--- config.mk ---
export PLATFORM = ihp-sg13g2
export DESIGN_NAME = hazard_stall_ctrl
export DESIGN_NICKNAME = d
export VERILOG_FILES = /design/src/rtl/hazard_stall_ctrl_pkg.sv /design/src/rtl/hazard_stall_ctrl_sat_counter.sv /design/src/rtl/hazard_stall_ctrl.sv
export SDC_FILE = /design/constraint.sdc
export NUM_CORES = 1
export LEC_CHECK = 0
export ABC_AREA = 0
export ABC_CLOCK_PERIOD_IN_PS = 1700
export BUFFER_PORTS_ARGS = -buffer_cell sg13g2_buf_2
export CAP_MARGIN = 10
export CELL_PAD_IN_SITES_DETAIL_PLACEMENT = 1
export CELL_PAD_IN_SITES_GLOBAL_PLACEMENT = 1
export CORE_UTILIZATION = 40
export CTS_CLUSTER_SIZE = 4
export DETAILED_ROUTE_END_ITERATION = 10
export PLACE_DENSITY = 0.86
export SLEW_MARGIN = 20
export SYNTH_ARGS = -nofsm -noshare
export SYNTH_HDL_FRONTEND = slang
export SYNTH_SLANG_ARGS = --single-unit
export TNS_END_PERCENT = 50
--- constraint.sdc ---
create_clock -name clk -period 1.7 [get_ports clk]
set_clock_uncertainty 0.2 [all_clocks]
set_input_delay 0.255 -clock clk [delete_from_list [all_inputs] [get_ports clk]]
set_output_delay 0.255 -clock clk [all_outputs]
set_load 0.05 [all_outputs]
--- src/rtl/hazard_stall_ctrl_pkg.sv ---
// Shared types and constants for the pipeline hazard / stall controller.
package hazard_pkg;

    // Controller FSM states; encoding is visible on the state_o debug port.
    typedef enum logic [1:0] {
        RUN      = 2'd0,
        FLUSH    = 2'd1,
        MEM_WAIT = 2'd2
    } state_t;

    // Register 0 is hard-wired to zero, so it can never carry a data hazard.
    localparam logic [3:0] REG_ZERO = 4'h0;

    // Instruction word the pipeline registers load when they are flushed.
    localparam logic [15:0] NOP_INST = 16'h0000;

endpackage

--- src/rtl/hazard_stall_ctrl_sat_counter.sv ---
// Saturating up-counter used for the stall and flush performance counters.
module sat_counter #(
    parameter int W = 16
) (
    input  logic         clk,
    input  logic         rst_n,
    input  logic         inc,
    output logic [W-1:0] count
);

    // Count qualifying cycles, sticking at all-ones instead of wrapping.
    always_ff @(posedge clk or negedge rst_n) begin
        if (!rst_n) begin
            count <= '0;
        end else if (inc && !(&count)) begin
            count <= count + W'(1);
        end
    end

endmodule

--- src/rtl/hazard_stall_ctrl.sv ---
// Pipeline sequencing controller: load-use stalls, taken-branch squash window
// and whole-pipeline freeze while data memory is busy, plus perf counters.
module hazard_stall_ctrl
    import hazard_pkg::*;
#(
    parameter int FLUSH_CYCLES = 2,
    parameter int CNT_W        = 16
) (
    input  logic             clk,
    input  logic             rst_n,
    input  logic [3:0]       inst_ifid_rs,
    input  logic [3:0]       inst_ifid_rt,
    input  logic [3:0]       inst_ifid_rd,
    input  logic             ifid_uses_rs,
    input  logic             ifid_uses_rt,
    input  logic             ifid_is_store,
    input  logic [3:0]       rf_waddr_idex,
    input  logic             rf_wen_idex,
    input  logic             mem2reg_idex,
    input  logic             branch_taken_exmem,
    input  logic             dmem_req,
    input  logic             dmem_ready,
    output logic             pc_wen,
    output logic             ifid_wen,
    output logic             ifid_flush,
    output logic             idex_flush,
    output logic             exmem_wen,
    output logic             memwb_wen,
    output logic [1:0]       state_o,
    output logic [CNT_W-1:0] stall_cnt,
    output logic [CNT_W-1:0] flush_cnt
);

    // Remaining squash cycles after the one spent entering the window.
    localparam logic [2:0] FLUSH_RELOAD = 3'(FLUSH_CYCLES - 1);
    // A single-cycle window is fully handled in the branch cycle itself.
    localparam state_t BRANCH_NEXT = (FLUSH_CYCLES > 1) ? FLUSH : RUN;

    state_t     state;
    state_t     state_next;
    logic [2:0] flush_left;
    logic [2:0] flush_left_next;
    logic       load_use;
    logic       mem_stall;

    assign mem_stall = dmem_req && !dmem_ready;
    assign state_o   = state;

    // A load in ID/EX whose result is needed by the instruction in IF/ID.
    always_comb begin
        load_use = rf_wen_idex && mem2reg_idex && (rf_waddr_idex != REG_ZERO) &&
                   ((ifid_uses_rs  && (inst_ifid_rs == rf_waddr_idex)) ||
                    (ifid_uses_rt  && (inst_ifid_rt == rf_waddr_idex)) ||
                    (ifid_is_store && (inst_ifid_rd == rf_waddr_idex)));
    end

    // State and squash-window counter; reset drops any pending flush.
    always_ff @(posedge clk or negedge rst_n) begin
        if (!rst_n) begin
            state      <= RUN;
            flush_left <= '0;
        end else begin
            state      <= state_next;
            flush_left <= flush_left_next;
        end
    end

    // Mealy outputs and next state; memory freeze beats branch beats load-use.
    always_comb begin
        pc_wen          = 1'b1;
        ifid_wen        = 1'b1;
        ifid_flush      = 1'b0;
        idex_flush      = 1'b0;
        exmem_wen       = 1'b1;
        memwb_wen       = 1'b1;
        state_next      = state;
        flush_left_next = flush_left;
        if (rst_n) begin
            if (state == FLUSH && !mem_stall) begin
                ifid_flush = 1'b1;
                idex_flush = 1'b1;
                if (branch_taken_exmem) begin
                    flush_left_next = FLUSH_RELOAD;
                    state_next      = BRANCH_NEXT;
                end else if (flush_left <= 3'd1) begin
                    flush_left_next = '0;
                    state_next      = RUN;
                end else begin
                    flush_left_next = flush_left - 3'd1;
                end
            end else if (mem_stall || (state == MEM_WAIT && !dmem_ready)) begin
                pc_wen     = 1'b0;
                ifid_wen   = 1'b0;
                exmem_wen  = 1'b0;
                memwb_wen  = 1'b0;
                state_next = MEM_WAIT;
            end else begin
                state_next = (state == MEM_WAIT && flush_left != 3'd0) ? FLUSH : RUN;
                if (branch_taken_exmem) begin
                    ifid_flush      = 1'b1;
                    idex_flush      = 1'b1;
                    flush_left_next = FLUSH_RELOAD;
                    state_next      = BRANCH_NEXT;
                end else if (load_use) begin
                    pc_wen     = 1'b0;
                    ifid_wen   = 1'b0;
                    idex_flush = 1'b1;
                end
            end
        end
    end

    sat_counter #(.W(CNT_W)) u_stall_cnt (
        .clk   (clk),
        .rst_n (rst_n),
        .inc   (!pc_wen),
        .count (stall_cnt)
    );

    sat_counter #(.W(CNT_W)) u_flush_cnt (
        .clk   (clk),
        .rst_n (rst_n),
        .inc   (ifid_flush),
        .count (flush_cnt)
    );

endmodule
# Yosys cells after proc, flatten, opt, wreduce, memory -nomap -nowiden
# Cells that the tools add are included.
# word_totals
ff_bits,37
in_bits,26
output_inout_bits,40
elab_cells,70
# classes
addsub,3
order_cmp,1
eq_ne,7
mux,28
reduce_logical,27
# op_table
op,count
$add A16 B1 Y16 const B,2
$reduce_and A16 Y1,2
$mux W1,19
$mux W3,5
$eq A4 B4 Y1,3
$logic_and A1 B1 Y1,12
$mux W2,4
$logic_not A1 Y1,5
$reduce_bool A4 Y1,1
$le A3 B1 Y1 const B,1
$logic_or A1 B1 Y1,3
$ne A3 B2 Y1 const B,1
$reduce_and A3 Y1,1
$reduce_bool A3 Y1,1
$sub A3 B1 Y3 const B,1
$eq A2 B1 Y1 const B,1
$eq A2 B2 Y1 const B,1
$ne A2 B2 Y1 const B,1
$reduce_and A2 Y1,1
$reduce_bool A2 Y1,1

# Logic depth before layout (Yosys ltp)
# Gate-level depths: netlist of the first run.
# depth
depth_word,12
depth_mapped,8
ltp_nobuf,7

# Modules after synthesis
# Synthesis of the first run repeated with hierarchy kept, for this count alone.
# hier_totals
cells_unflattened,215
hier_area_um2,3619.6
# modules_own_cells
mod,instances,cells_per_inst,area_per_inst_um2,seq_area_each_um2
sat_counter,2,70,1335.4,783.8
hazard_stall_ctrl,1,75,948.8,244.9

# Worst setup path after synthesis of the first run
# No wires, ideal clock.
# synth_path
path_type,register to output
from,register state[0] (netlist: state_o[0])
to,output port pc_wen
arrival_time_ns,1.373
required_time_ns,1.245
path_slack_ns,-0.128
path_stages_with_launch,7
path_buffers,1
cell_sequence,dfrbpq_1 > nor2b_1 > a21oi_1 > nand3_1 > a21oi_1 > nor2_1 > buf_1
# synth_between
elab_chain_cells,6
elab_cells_between_ends,8
classes_between,eq/ne: 2; mux: 3; reduce/logical: 3
# synth_rtl
item,line_no,text
from (decl),hazard_stall_ctrl.sv:39,state_t state;
from (signal assigned),hazard_stall_ctrl.sv:63,state <= state_next;
$eq A2 B2 Y1,hazard_stall_ctrl.sv:91,end else if (mem_stall || (state == MEM_WAIT && !dmem_ready)) begin
$logic_and A1 B1 Y1,hazard_stall_ctrl.sv:91,
$logic_or A1 B1 Y1,hazard_stall_ctrl.sv:91,
$mux W1,n/a,
$mux W1 * (2 in series),n/a,
to (decl),hazard_stall_ctrl.sv:23,"output logic pc_wen,"
# Every way passes the cells marked *; elsewhere a longest branch is shown, timed or not.

# Final worst setup path of the first run
# layout_path
from,register state[0] (netlist: state_o[0])
to,output port ifid_wen
# layout_between
elab_chain_cells,6
elab_cells_between_ends,8
classes_between,eq/ne: 2; mux: 3; reduce/logical: 3
# layout_rtl
item,line_no,text
$eq A2 B2 Y1,hazard_stall_ctrl.sv:91,
$logic_and A1 B1 Y1,hazard_stall_ctrl.sv:91,
$logic_or A1 B1 Y1,hazard_stall_ctrl.sv:91,
$mux W1,hazard_stall_ctrl.sv:91,
$mux W1 *,hazard_stall_ctrl.sv:79,if (state == FLUSH && !mem_stall) begin
$mux W1 *,hazard_stall_ctrl.sv:78,if (rst_n) begin
to (decl),hazard_stall_ctrl.sv:24,"output logic ifid_wen,"
# Marks and branches as above.

==> qor.yml, run 1 <==
status:
  outcome: "finished, final reports clean"
sta:
  fin_crit_ns: 1.57
  tightest_slew_ns: 0.267
  fin_crit_sh: 0.924
  hold_viol_final: 0
  drv_fanout: 0
  setup_viol: 0
  holdWs_ns: 0.0889
  finalMaxSlewViolations: 0
  timing.fmax_mhz: 637
  slew_headroom: 0.894
power_and_ir_drop:
  leakagePower_nw: 250
  peakVddDrop_mv: 3.64
  power_density_mw_per_mm2: 538
clocking:
  cts_buffers: 9
  cts.hold.buffers_added: 0
  path_clk_slew_ns: 0.04
  clock_tree.root_cell: "buf_4"
  clk_latency_ns: 0.23
  clkSinkCount: 37
  max-clock-path-buffers: 2
  cts_tree: "built"
  h-tree-depth: 3
synth:
  synth_nets: 229
  yosysWarningCount: 1
  synthesis.area_mm2: 0.00354
  syn_avg_cell_area_um2: 17.4
  ys_ff_latch: 37
  ys_types: 28
  yosysSeqAreaShare: 0.512
  netlist_instances: 203
worst_setup_path:
  cp_max_fo: 6
  startpoint_type: "flop"
  crit_arrival_ns: 1.12
  cp-end-kind: "output pin"
  cp_data_required_time_ns: 1.24
  path_class: "reg2out"
global_routing:
  grt_pass1_wl_um: 11600
  grt.total_usage: 0.0642
  grt-ovfl-total: 0
  antenna_found_initial: 0
  grt_pass1_vias: 1780
  grt_max_degree: 9
floorplanning:
  ios: 66
  dieArea_mm2: 0.0167
  rows: 24
  die_h_um: 129
  start_util: 0.417
  coreArea_mm2: 0.00849
  die_w_um: 129
  tap-cell-count: 0
detailed_routing:
  wirelength_um: 7510
  route.detailed.wl_per_inst_um: 25.4
  viasPerCell: 5.48
  ant_nets: 0
  dr.pass1.iters: 4
  drt_iter0_drc: 92
  drc: 0
  num_vias: 1616
min_path:
  min_path_type: "reg2reg"
finish:
  fin_nets: 316
  final_cell_area_mm2: 0.00442
  drive_gt1_frac: 0.288
  diodes: 0
  area_growth_pct: 25.0
placement:
  io_buffers: 65
  postPlaceCellArea_mm2: 0.00421
  hpwlAfterDp_um: 6040
  gp_congestion: 0.571
run:
  drv_cap: 0
-- power breakdown --
| group | internal [mW] | switching, mW |
|---|---|---|
| clock network | 0.226 | 0.218 |
| logic | 0.171 | 0.331 |
| registers | 1.34 | 0.0907 |
| total | 1.74 | 0.640 |
-- logic make-up after synthesis --
group                  Yosys count  synth area share
buffers and inverters           19            0.0338
multiplexers                     4            0.0205
flip-flops                      37             0.512
AND/OR/NAND/NOR                 81             0.207
XOR/XNOR                        38             0.156
AO/OA/AOI/OAI                   24            0.0707
-- cell usage in the layout (no fill, tap or decap) --
| cell type | n |
|---|---|
| buf_2 | 64 |
| dfrbpq_1 | 35 |
| xnor2_1 | 25 |
| nand2_1 | 20 |
| buf_1 | 18 |
| inv_1 | 16 |
| xor2_1 | 13 |
| nand3_1 | 12 |
| nor2_1 | 11 |
| buf_4 | 11 |
| o21ai_1 | 10 |
| nand4_1 | 9 |
| nor3_1 | 7 |
| and2_1 | 6 |
| a21oi_1 | 5 |
| and4_1 | 4 |
| mux2_1 | 4 |
| nand2b_1 | 3 |
| a221oi_1 | 3 |
| a21oi_2 | 2 |
| a22oi_1 | 2 |
| or2_1 | 2 |
| a21o_1 | 2 |
| dfrbpq_2 | 2 |
| nand2b_2 | 1 |
| and2_2 | 1 |
| nor4_1 | 1 |
| nor2b_1 | 1 |
| nor2_2 | 1 |
| inv_2 | 1 |
| and4_2 | 1 |
| and3_1 | 1 |
| buf_8 | 1 |
-- metrics by stage --
| stage | TNS, ns | std cells | setup WS (ns) | utilization | total power [mW] |
|---|---|---|---|---|---|
| 2_1_floorplan | 0 | 203 | 0.0325 | - | 1.77 |
| 6_report | 0 | 295 | 0.129 | 0.521 | 2.38 |
| 5_1_grt | -0.00355 | 295 | -0.00355 | 0.521 | 2.48 |
| 3_5_place_dp | 0 | 276 | 0.0273 | 0.496 | 1.96 |
| 4_1_cts | 0 | 292 | 0.0312 | 0.516 | 2.40 |
| 3_3_place_gp | 0 | 276 | 0.0694 | 0.496 | 1.94 |
-- final cells by class --
| class | count | area [um2] |
|---|---|---|
| Inverter | 14 | 78.0 |
| Fill cell | 585 | 4070 |
| Clock buffer | 13 | 160 |
| Multi-Input combinational cell | 147 | 1620 |
| Clock inverter | 3 | 16.3 |
| Sequential cell | 37 | 1820 |
| Timing Repair Buffer | 81 | 735 |
-- registers in the layout, summed over array words and instances, names as in the netlist --
name / count
flush_left: 3
state_o: 2
u_flush_cnt.count: 16
u_stall_cnt.count: 16
-- cells in the mapped netlist --
cell | count | area [um2]
inv_1 | 13 | 70.8
xnor2_1 | 25 | 363
nor4_1 | 1 | 10.9
dfrbpq_1 | 37 | 1810
nand2b_2 | 1 | 14.5
and4_1 | 5 | 72.6
buf_2 | 3 | 27.2
and2_2 | 1 | 10.9
xor2_1 | 13 | 189
a21o_1 | 2 | 25.4
nand2b_1 | 3 | 27.2
o21ai_1 | 10 | 90.7
a22oi_1 | 2 | 21.7
a21oi_2 | 1 | 14.5
nand2_1 | 20 | 145
a21oi_1 | 6 | 54.4
mux2_1 | 4 | 72.6
nor2b_1 | 1 | 9.07
nand4_1 | 9 | 98.0
nand3_1 | 12 | 109
buf_1 | 2 | 14.5
nor2_1 | 12 | 87.1
and3_1 | 1 | 12.7
nor3_1 | 7 | 63.5
and2_1 | 6 | 54.4
or2_1 | 2 | 18.1
inv_2 | 1 | 7.26
a221oi_1 | 3 | 43.5
-- worst max-delay path, cell delays in order (launching register included) --
cell	delay, ns
dfrbpq_2	0.22
nor2b_1	0.13
a21oi_1	0.10
nand3_1	0.07
buf_1	0.10
a21oi_2	0.04
nor2_2	0.09
buf_4	0.15
-- what timing repair did --
item,CTS,global route
endpoints found under the setup margin,0,8
hold endpoints to repair,0,0
gates resized for setup,0,4
setup buffers,0,3
-- path summary, 6_finish.rpt --
path	startpoint	end	slack, ns	cells after the start
min reg2reg	u_flush_cnt.count[5]	u_flush_cnt.count[5]	0.09	1
min in group asynchronous	rst_n	flush_left[2]	0.15	2
max reg2reg	state_o[0]	u_stall_cnt.count[3]	0.15	9
min	u_flush_cnt.count[5]	u_flush_cnt.count[5]	0.09	1
max in group asynchronous	rst_n	u_flush_cnt.count[0]	0.62	4
max	state_o[0]	ifid_wen	0.13	7
-- routing by layer --
layer,global-route usage,routed length (um),up-vias
Metal3,0.102,3450,10
Metal4,0,56,0
Metal5,0,0,-
Metal1,-,-,901
Metal2,0.162,4000,705
(Power assumes the default switching activity.)
==> run 2: changes to the inputs <==
--- a/config.mk
+++ b/config.mk
@@ -7,7 +7,7 @@
 export LEC_CHECK = 0
 export ABC_AREA = 0
 export ABC_CLOCK_PERIOD_IN_PS = 1700
-export BUFFER_PORTS_ARGS = -buffer_cell sg13g2_buf_2
+export BUFFER_PORTS_ARGS = -buffer_cell sg13g2_buf_4
 export CAP_MARGIN = 10
 export CELL_PAD_IN_SITES_DETAIL_PLACEMENT = 1
 export CELL_PAD_IN_SITES_GLOBAL_PLACEMENT = 1
==> qor.yml, run 2 (synthesis gave the netlist of run 1 again) <==
status:
  outcome: "finished, final reports clean"
finish:
  final_common_cell: "buf_4"
  drive_gt1_frac: 0.287  # -0.00147
  final_cell_mix: "74 x buf_4, 34 x dfrbpq_1, 25 x xnor2_1"
  reg.largest.list: "u_flush_cnt.count (16), u_stall_cnt.count (16), flush_left (3)"
  area_growth_pct: 35.3
  fin_nets: 321  # +1.6%
  diodes: 0  # unchanged
  layout.cells.non_filler: 300  # +1.7%
clocking:
  path_clk_slew_ns: 0.04  # about the same
  h-tree-depth: 3  # unchanged
  cts_buffers: 9  # unchanged
  clkSinkCount: 37  # unchanged
  clk_latency_ns: 0.22  # about the same
  clock_tree.root_cell: "buf_4"
  max-clock-path-buffers: 2  # unchanged
  cts_tree: "built"
sta:
  fin_crit_ns: 1.61  # +0.0437 ns
  fin_crit_sh: 0.950  # +0.0257
  drv_fanout: 0  # unchanged
  fin_ws_ns: 0.0853  # -0.0437 ns
  timing.fmax_mhz: 619  # -2.7%
  hold_viol_final: 0  # unchanged
  setup_viol: 0  # unchanged
  tightest_slew_ns: 0.258  # -0.00895 ns
  finalSetupTns_ns: 0  # unchanged
  finalMaxSlewViolations: 0  # unchanged
  rsz0062_at_grt: "true"
  slew_headroom: 0.897  # +0.00357
floorplanning:
  coreArea_mm2: 0.00849  # unchanged
  ios: 66  # unchanged
  die_h_um: 129  # unchanged
  start_util: 0.417  # unchanged
  die_w_um: 129  # unchanged
  rows: 24  # unchanged
  tap-cell-count: 0  # unchanged
  dieArea_mm2: 0.0167  # unchanged
detailed_routing:
  viasPerCell: 5.40  # -1.4%
  wirelength_um: 7560  # +0.69%
  drt_iter0_drc: 67  # -27%
  drc: 0  # unchanged
  num_vias: 1620  # +0.25%
  dr.pass1.iters: 4  # unchanged
  route.detailed.wl_per_inst_um: 25.2  # -0.99%
  ant_nets: 0  # unchanged
global_routing:
  grt.total_usage: 0.0663  # +0.00206
  antenna_found_initial: 0  # unchanged
  grt_pass1_wl_um: 12100  # +3.8%
  grt_max_degree: 9  # unchanged
  grt_pass1_vias: 1850  # +3.9%
  grt-ovfl-total: 0  # unchanged
worst_setup_path:
  startpoint_type: "flop"
  cp_data_required_time_ns: 1.60  # +0.36 ns
  path_cells: "nand2b_2 -> a21oi_2 -> and2_2 -> inv_2 -> a221oi_1 -> buf_2 -> buf_1 -> nand3_1 -> xnor2_1"
  worst-path-buf-inv: 3  # +1
  crit_arrival_ns: 1.52  # +0.40 ns
  crit_family: "simple AND/OR/NAND/NOR gates"
  cpPeakStageDelay_ns: 0.22  # about the same
  cp_max_fo: 8  # +2
  path_class: "reg2reg"
  cp_slowest_cell: "a221oi_1"
  cp-end-kind: "flop"
placement:
  gp_congestion: 0.568  # -0.53%
  hpwlAfterDp_um: 6230  # +3.2%
  dp.cells: 277  # +0.36%
  dp_slack_ns: -0.0538  # -0.0811 ns
  io_buffers: 65  # unchanged
power_and_ir_drop:
  peakVddDrop_mv: 5.23  # +44%
  power_density_mw_per_mm2: 510  # -5.2%
  power_mw: 2.44  # +2.7%
  leakagePower_nw: 235  # -5.8%
min_path:
  min_path_type: "in2async"
run:
  drv_cap: 0  # unchanged
## run 2: cell types whose count changed in the layout (fill, tap and decap cells not counted)
cell      change
buf_4        +63
buf_1         +5
buf_2        -62
dfrbpq_2      +1
buf_8         -1
dfrbpq_1      -1
## run 2: area by class of cell
class | instances | area (um2)
Fill cell | 570 | 3700
Sequential cell | 37 | 1820
Clock buffer | 13 | 160
Inverter | 14 | 78.0
Clock inverter | 3 | 16.3
Multi-Input combinational cell | 147 | 1620
Timing Repair Buffer | 86 | 1100
## run 2: repair_timing
action	in CTS	in global routing
gates resized for setup	1	4
setup buffers	0	7
endpoints found under the setup margin	1	8
pin swaps	0	3
endpoints found under the hold margin	0	0
hold buffers	0	0
## run 2: worst paths after layout
| kind | from | end | slack (ns) | cells past startpoint |
|---|---|---|---|---|
| setup / recovery | state_o[0] | u_stall_cnt.count[9] | 0.09 | 9 |
| hold / removal | rst_n | state_o[0] | 0.03 | 1 |
| setup reg to reg | state_o[0] | u_stall_cnt.count[9] | 0.09 | 9 |
| hold reg to reg | flush_left[2] | flush_left[2] | 0.09 | 2 |
| max in group asynchronous | rst_n | u_stall_cnt.count[2] | 0.48 | 4 |
| min in group clk | flush_left[2] | flush_left[2] | 0.09 | 2 |
## run 2: power by group
| part | total, mW | switching (mW) | internal, mW |
|---|---|---|---|
| Sequential | 1.45 | 0.0991 | 1.35 |
| Combinational | 0.571 | 0.337 | 0.234 |
| Clock | 0.428 | 0.203 | 0.225 |
## run 2: worst register-to-register path, delay by kind of cell, from the launching register on
kind | cells | stage delay [ns]
AND/OR/NAND/NOR | 3 | 0.34
buffers and inverters | 3 | 0.32
AO/OA/AOI/OAI | 2 | 0.31
flip-flops | 1 | 0.21
XOR/XNOR | 1 | 0.11
## run 2: per-layer routing
metal	wire [um]	global-route usage
Metal2	4050	0.165
Metal3	3480	0.107
Metal4	24	0
Metal5	0	0
## run 2: through the flow
step	area, um2	hold WS (ns)	util
detailed placement	4550	0.0783	0.536
floorplan	3550	0.0590	-
finish	4790	0.0307	0.564
global route	4790	0.0170	0.564
global placement	4550	0.0725	0.536
CTS	4730	0.0259	0.557
==> run 3: changes to the inputs <==
--- a/config.mk
+++ b/config.mk
@@ -12,7 +12,6 @@
 export CELL_PAD_IN_SITES_DETAIL_PLACEMENT = 1
 export CELL_PAD_IN_SITES_GLOBAL_PLACEMENT = 1
 export CORE_UTILIZATION = 40
-export CTS_CLUSTER_SIZE = 4
 export DETAILED_ROUTE_END_ITERATION = 10
 export PLACE_DENSITY = 0.86
 export SLEW_MARGIN = 20
==> constraint.sdc (replaced) <==
create_clock -name clk -period 1.7 [get_ports clk]
set_clock_uncertainty 0.2 [all_clocks]
set_input_delay 0.085 -clock clk [delete_from_list [all_inputs] [get_ports clk]]
set_output_delay 0.085 -clock clk [all_outputs]
set_load 0.05 [all_outputs]
==> qor.yml, run 3 (synthesis gave the netlist of run 1 again) <==
global_routing:
  grt_max_degree: 9  # unchanged
  grt_pass1_wl_um: 12400  # +2.7%
  grt_pass1_vias: 1859  # +0.49%
  globalRoutemetal4Util: 0  # unchanged
  grt-ovfl-total: 0  # unchanged
  grt_use_metal3: 0.105  # -0.00153
  metal2_usage: 0.175  # +0.00977
  grt_busiest_layer: "Metal2"
  antenna_found_initial: 0  # unchanged
  grt.total_usage: 0.0680  # +0.00169
power_and_ir_drop:
  power_frac_comb: 0.235  # about the same
  power_mw: 2.45  # +0.16%
  leakagePower_nw: 241  # +2.2%
  p_sw_mw: 0.643  # +0.67%
  p_sw_frac: 0.263  # +0.00133
  p_seq_frac: 0.589  # -0.002
  peakVddDrop_mv: 7.06  # +35%
  power_frac_clock: 0.177  # +0.002
  internal-power_mw: 1.81  # about the same
  power_density_mw_per_mm2: 515  # +0.92%
sta:
  fin_ws_ns: 0.0962  # +0.0110 ns
  setup_viol: 0  # unchanged
  slew_headroom: 0.912  # +0.0144
  finalMaxSlewViolations: 0  # unchanged
  tightest_slew_ns: 0.222  # -0.0361 ns
  holdWs_ns: 0.0485  # +0.0179 ns
  finalSetupTns_ns: 0  # unchanged
  rsz0062_at_grt: "true"
  hold_viol_final: 0  # unchanged
  fin_crit_sh: 0.943  # -0.00646
  fin_crit_ns: 1.60  # -0.0110 ns
  drv_fanout: 0  # unchanged
  timing.fmax_mhz: 624  # +0.68%
detailed_routing:
  ant_nets: 0  # unchanged
  route.detailed.wl_per_inst_um: 26.3  # +4.5%
  wirelength_um: 7720  # +2.1%
  dr.pass1.iters: 4  # unchanged
  viasPerCell: 5.66  # +4.8%
  num_vias: 1658  # +2.3%
  drc: 0  # unchanged
  drt_iter0_drc: 74  # +10%
placement:
  postPlaceCellArea_mm2: 0.00452  # -0.72%
  dp_slack_ns: 0.0564  # +0.110 ns
  hpwlAfterDp_um: 6230  # about the same
  dp.cells: 273  # -1.4%
  gp_congestion: 0.547  # -3.7%
  io_buffers: 65  # unchanged
worst_setup_path:
  crit_family: "simple AND/OR/NAND/NOR gates"
  cp.depth: 8  # -1
  cp_max_fo: 8  # unchanged
  startpoint_type: "flop"
  path_cells: "nand2b_2 -> a21oi_2 -> and2_2 -> inv_2 -> a221oi_1 -> buf_2 -> nand4_1 -> xnor2_1"
  cpPeakStageDelay_ns: 0.22  # about the same
  cp_data_required_time_ns: 1.60  # about the same
  reg2regPathDepth: 8  # -1
  crit_arrival_ns: 1.50  # -0.02 ns
  cp_slowest_cell: "a221oi_1"
  worst-path-buf-inv: 2  # -1
  path_class: "reg2reg"
  regToRegStartpoint: "state_o[0]"
  cp-end-kind: "flop"
  cp-startpoint: "state_o[0]"
clocking:
  h-tree-depth: 3  # unchanged
  clock_tree.root_cell: "buf_4"
  path_clk_slew_ns: 0.04  # about the same
  max-clock-path-buffers: 2  # unchanged
  cts_buffers: 9  # unchanged
  clkSinkCount: 37  # unchanged
  cts_tree: "built"
  clk_latency_ns: 0.22  # about the same
min_path:
  min_path_type: "in2reg"
  min-delay-start: "dmem_ready"
  hold_depth: 5
floorplanning:
  die_h_um: 129  # unchanged
  start_util: 0.417  # unchanged
  ios: 66  # unchanged
  rows: 24  # unchanged
  die_w_um: 129  # unchanged
  dieArea_mm2: 0.0167  # unchanged
  coreArea_mm2: 0.00849  # unchanged
  tap-cell-count: 0  # unchanged
finish:
  final_cell_mix: "74 x buf_4, 35 x dfrbpq_1, 25 x xnor2_1"
  final_common_cell: "buf_4"
  final_cell_area_mm2: 0.00475  # -0.76%
  fillers: 562  # -1.4%
  diodes: 0  # unchanged
  drive_gt1_frac: 0.280  # -0.00680
  area_growth_pct: 34.3
  reg.largest.list: "u_flush_cnt.count (16), u_stall_cnt.count (16), flush_left (3)"
  post-route-util: 0.560  # -0.00427
  fin_nets: 314  # -2.2%
  layout.cells.non_filler: 293  # -2.3%
run:
  drv_cap: 0  # unchanged
status:
  outcome: "finished, final reports clean"
==> run 3: final timing paths <==
kind / to / slack, ns
max: u_stall_cnt.count[3] / 0.1
min in group asynchronous: u_stall_cnt.count[14] / 0.46
max reg2reg: u_stall_cnt.count[3] / 0.1
min reg2reg: u_stall_cnt.count[3] / 0.10
max in group asynchronous: u_flush_cnt.count[5] / 0.34
min: state_o[1] / 0.05
==> run 3: repair_timing <==
item	4_1_cts	5_1_grt
setup endpoints to repair	0	7
gates resized for setup	0	1
setup buffers	0	1
hold buffers	3	0
endpoints found under the hold margin	4	0
==> run 3: layer usage <==
| metal | wire [um] | vias to the layer above |
|---|---|---|
| Metal5 | 0 | - |
| Metal4 | 64 | 0 |
| Metal3 | 3440 | 14 |
| Metal2 | 4210 | 750 |
| Metal1 | - | 894 |
==> run 3: final cells by class <==
type	count	area [um2]	area share
Inverter	14	78.0	0.0164
Clock inverter	3	16.3	0.00344
Sequential cell	37	1820	0.382
Timing Repair Buffer	79	1080	0.226
Multi-Input combinational cell	147	1610	0.338
Clock buffer	13	160	0.0336
==> run 3: worst min-delay path, stage by stage <==
cell     delay (ns)
buf_4          0.08
a21oi_2        0.04
and2_2         0.10
inv_2          0.06
o21ai_1        0.06
==> run 3: power groups by stage <==
stage          clock network (mW)  logic (mW)  registers (mW)
2_1_floorplan                   0       0.155            1.61
3_3_place_gp                    0       0.558            1.45
3_5_place_dp                    0       0.571            1.46
4_1_cts                     0.447       0.581            1.44
5_1_grt                     0.485       0.612            1.46
6_report                    0.432       0.574            1.44
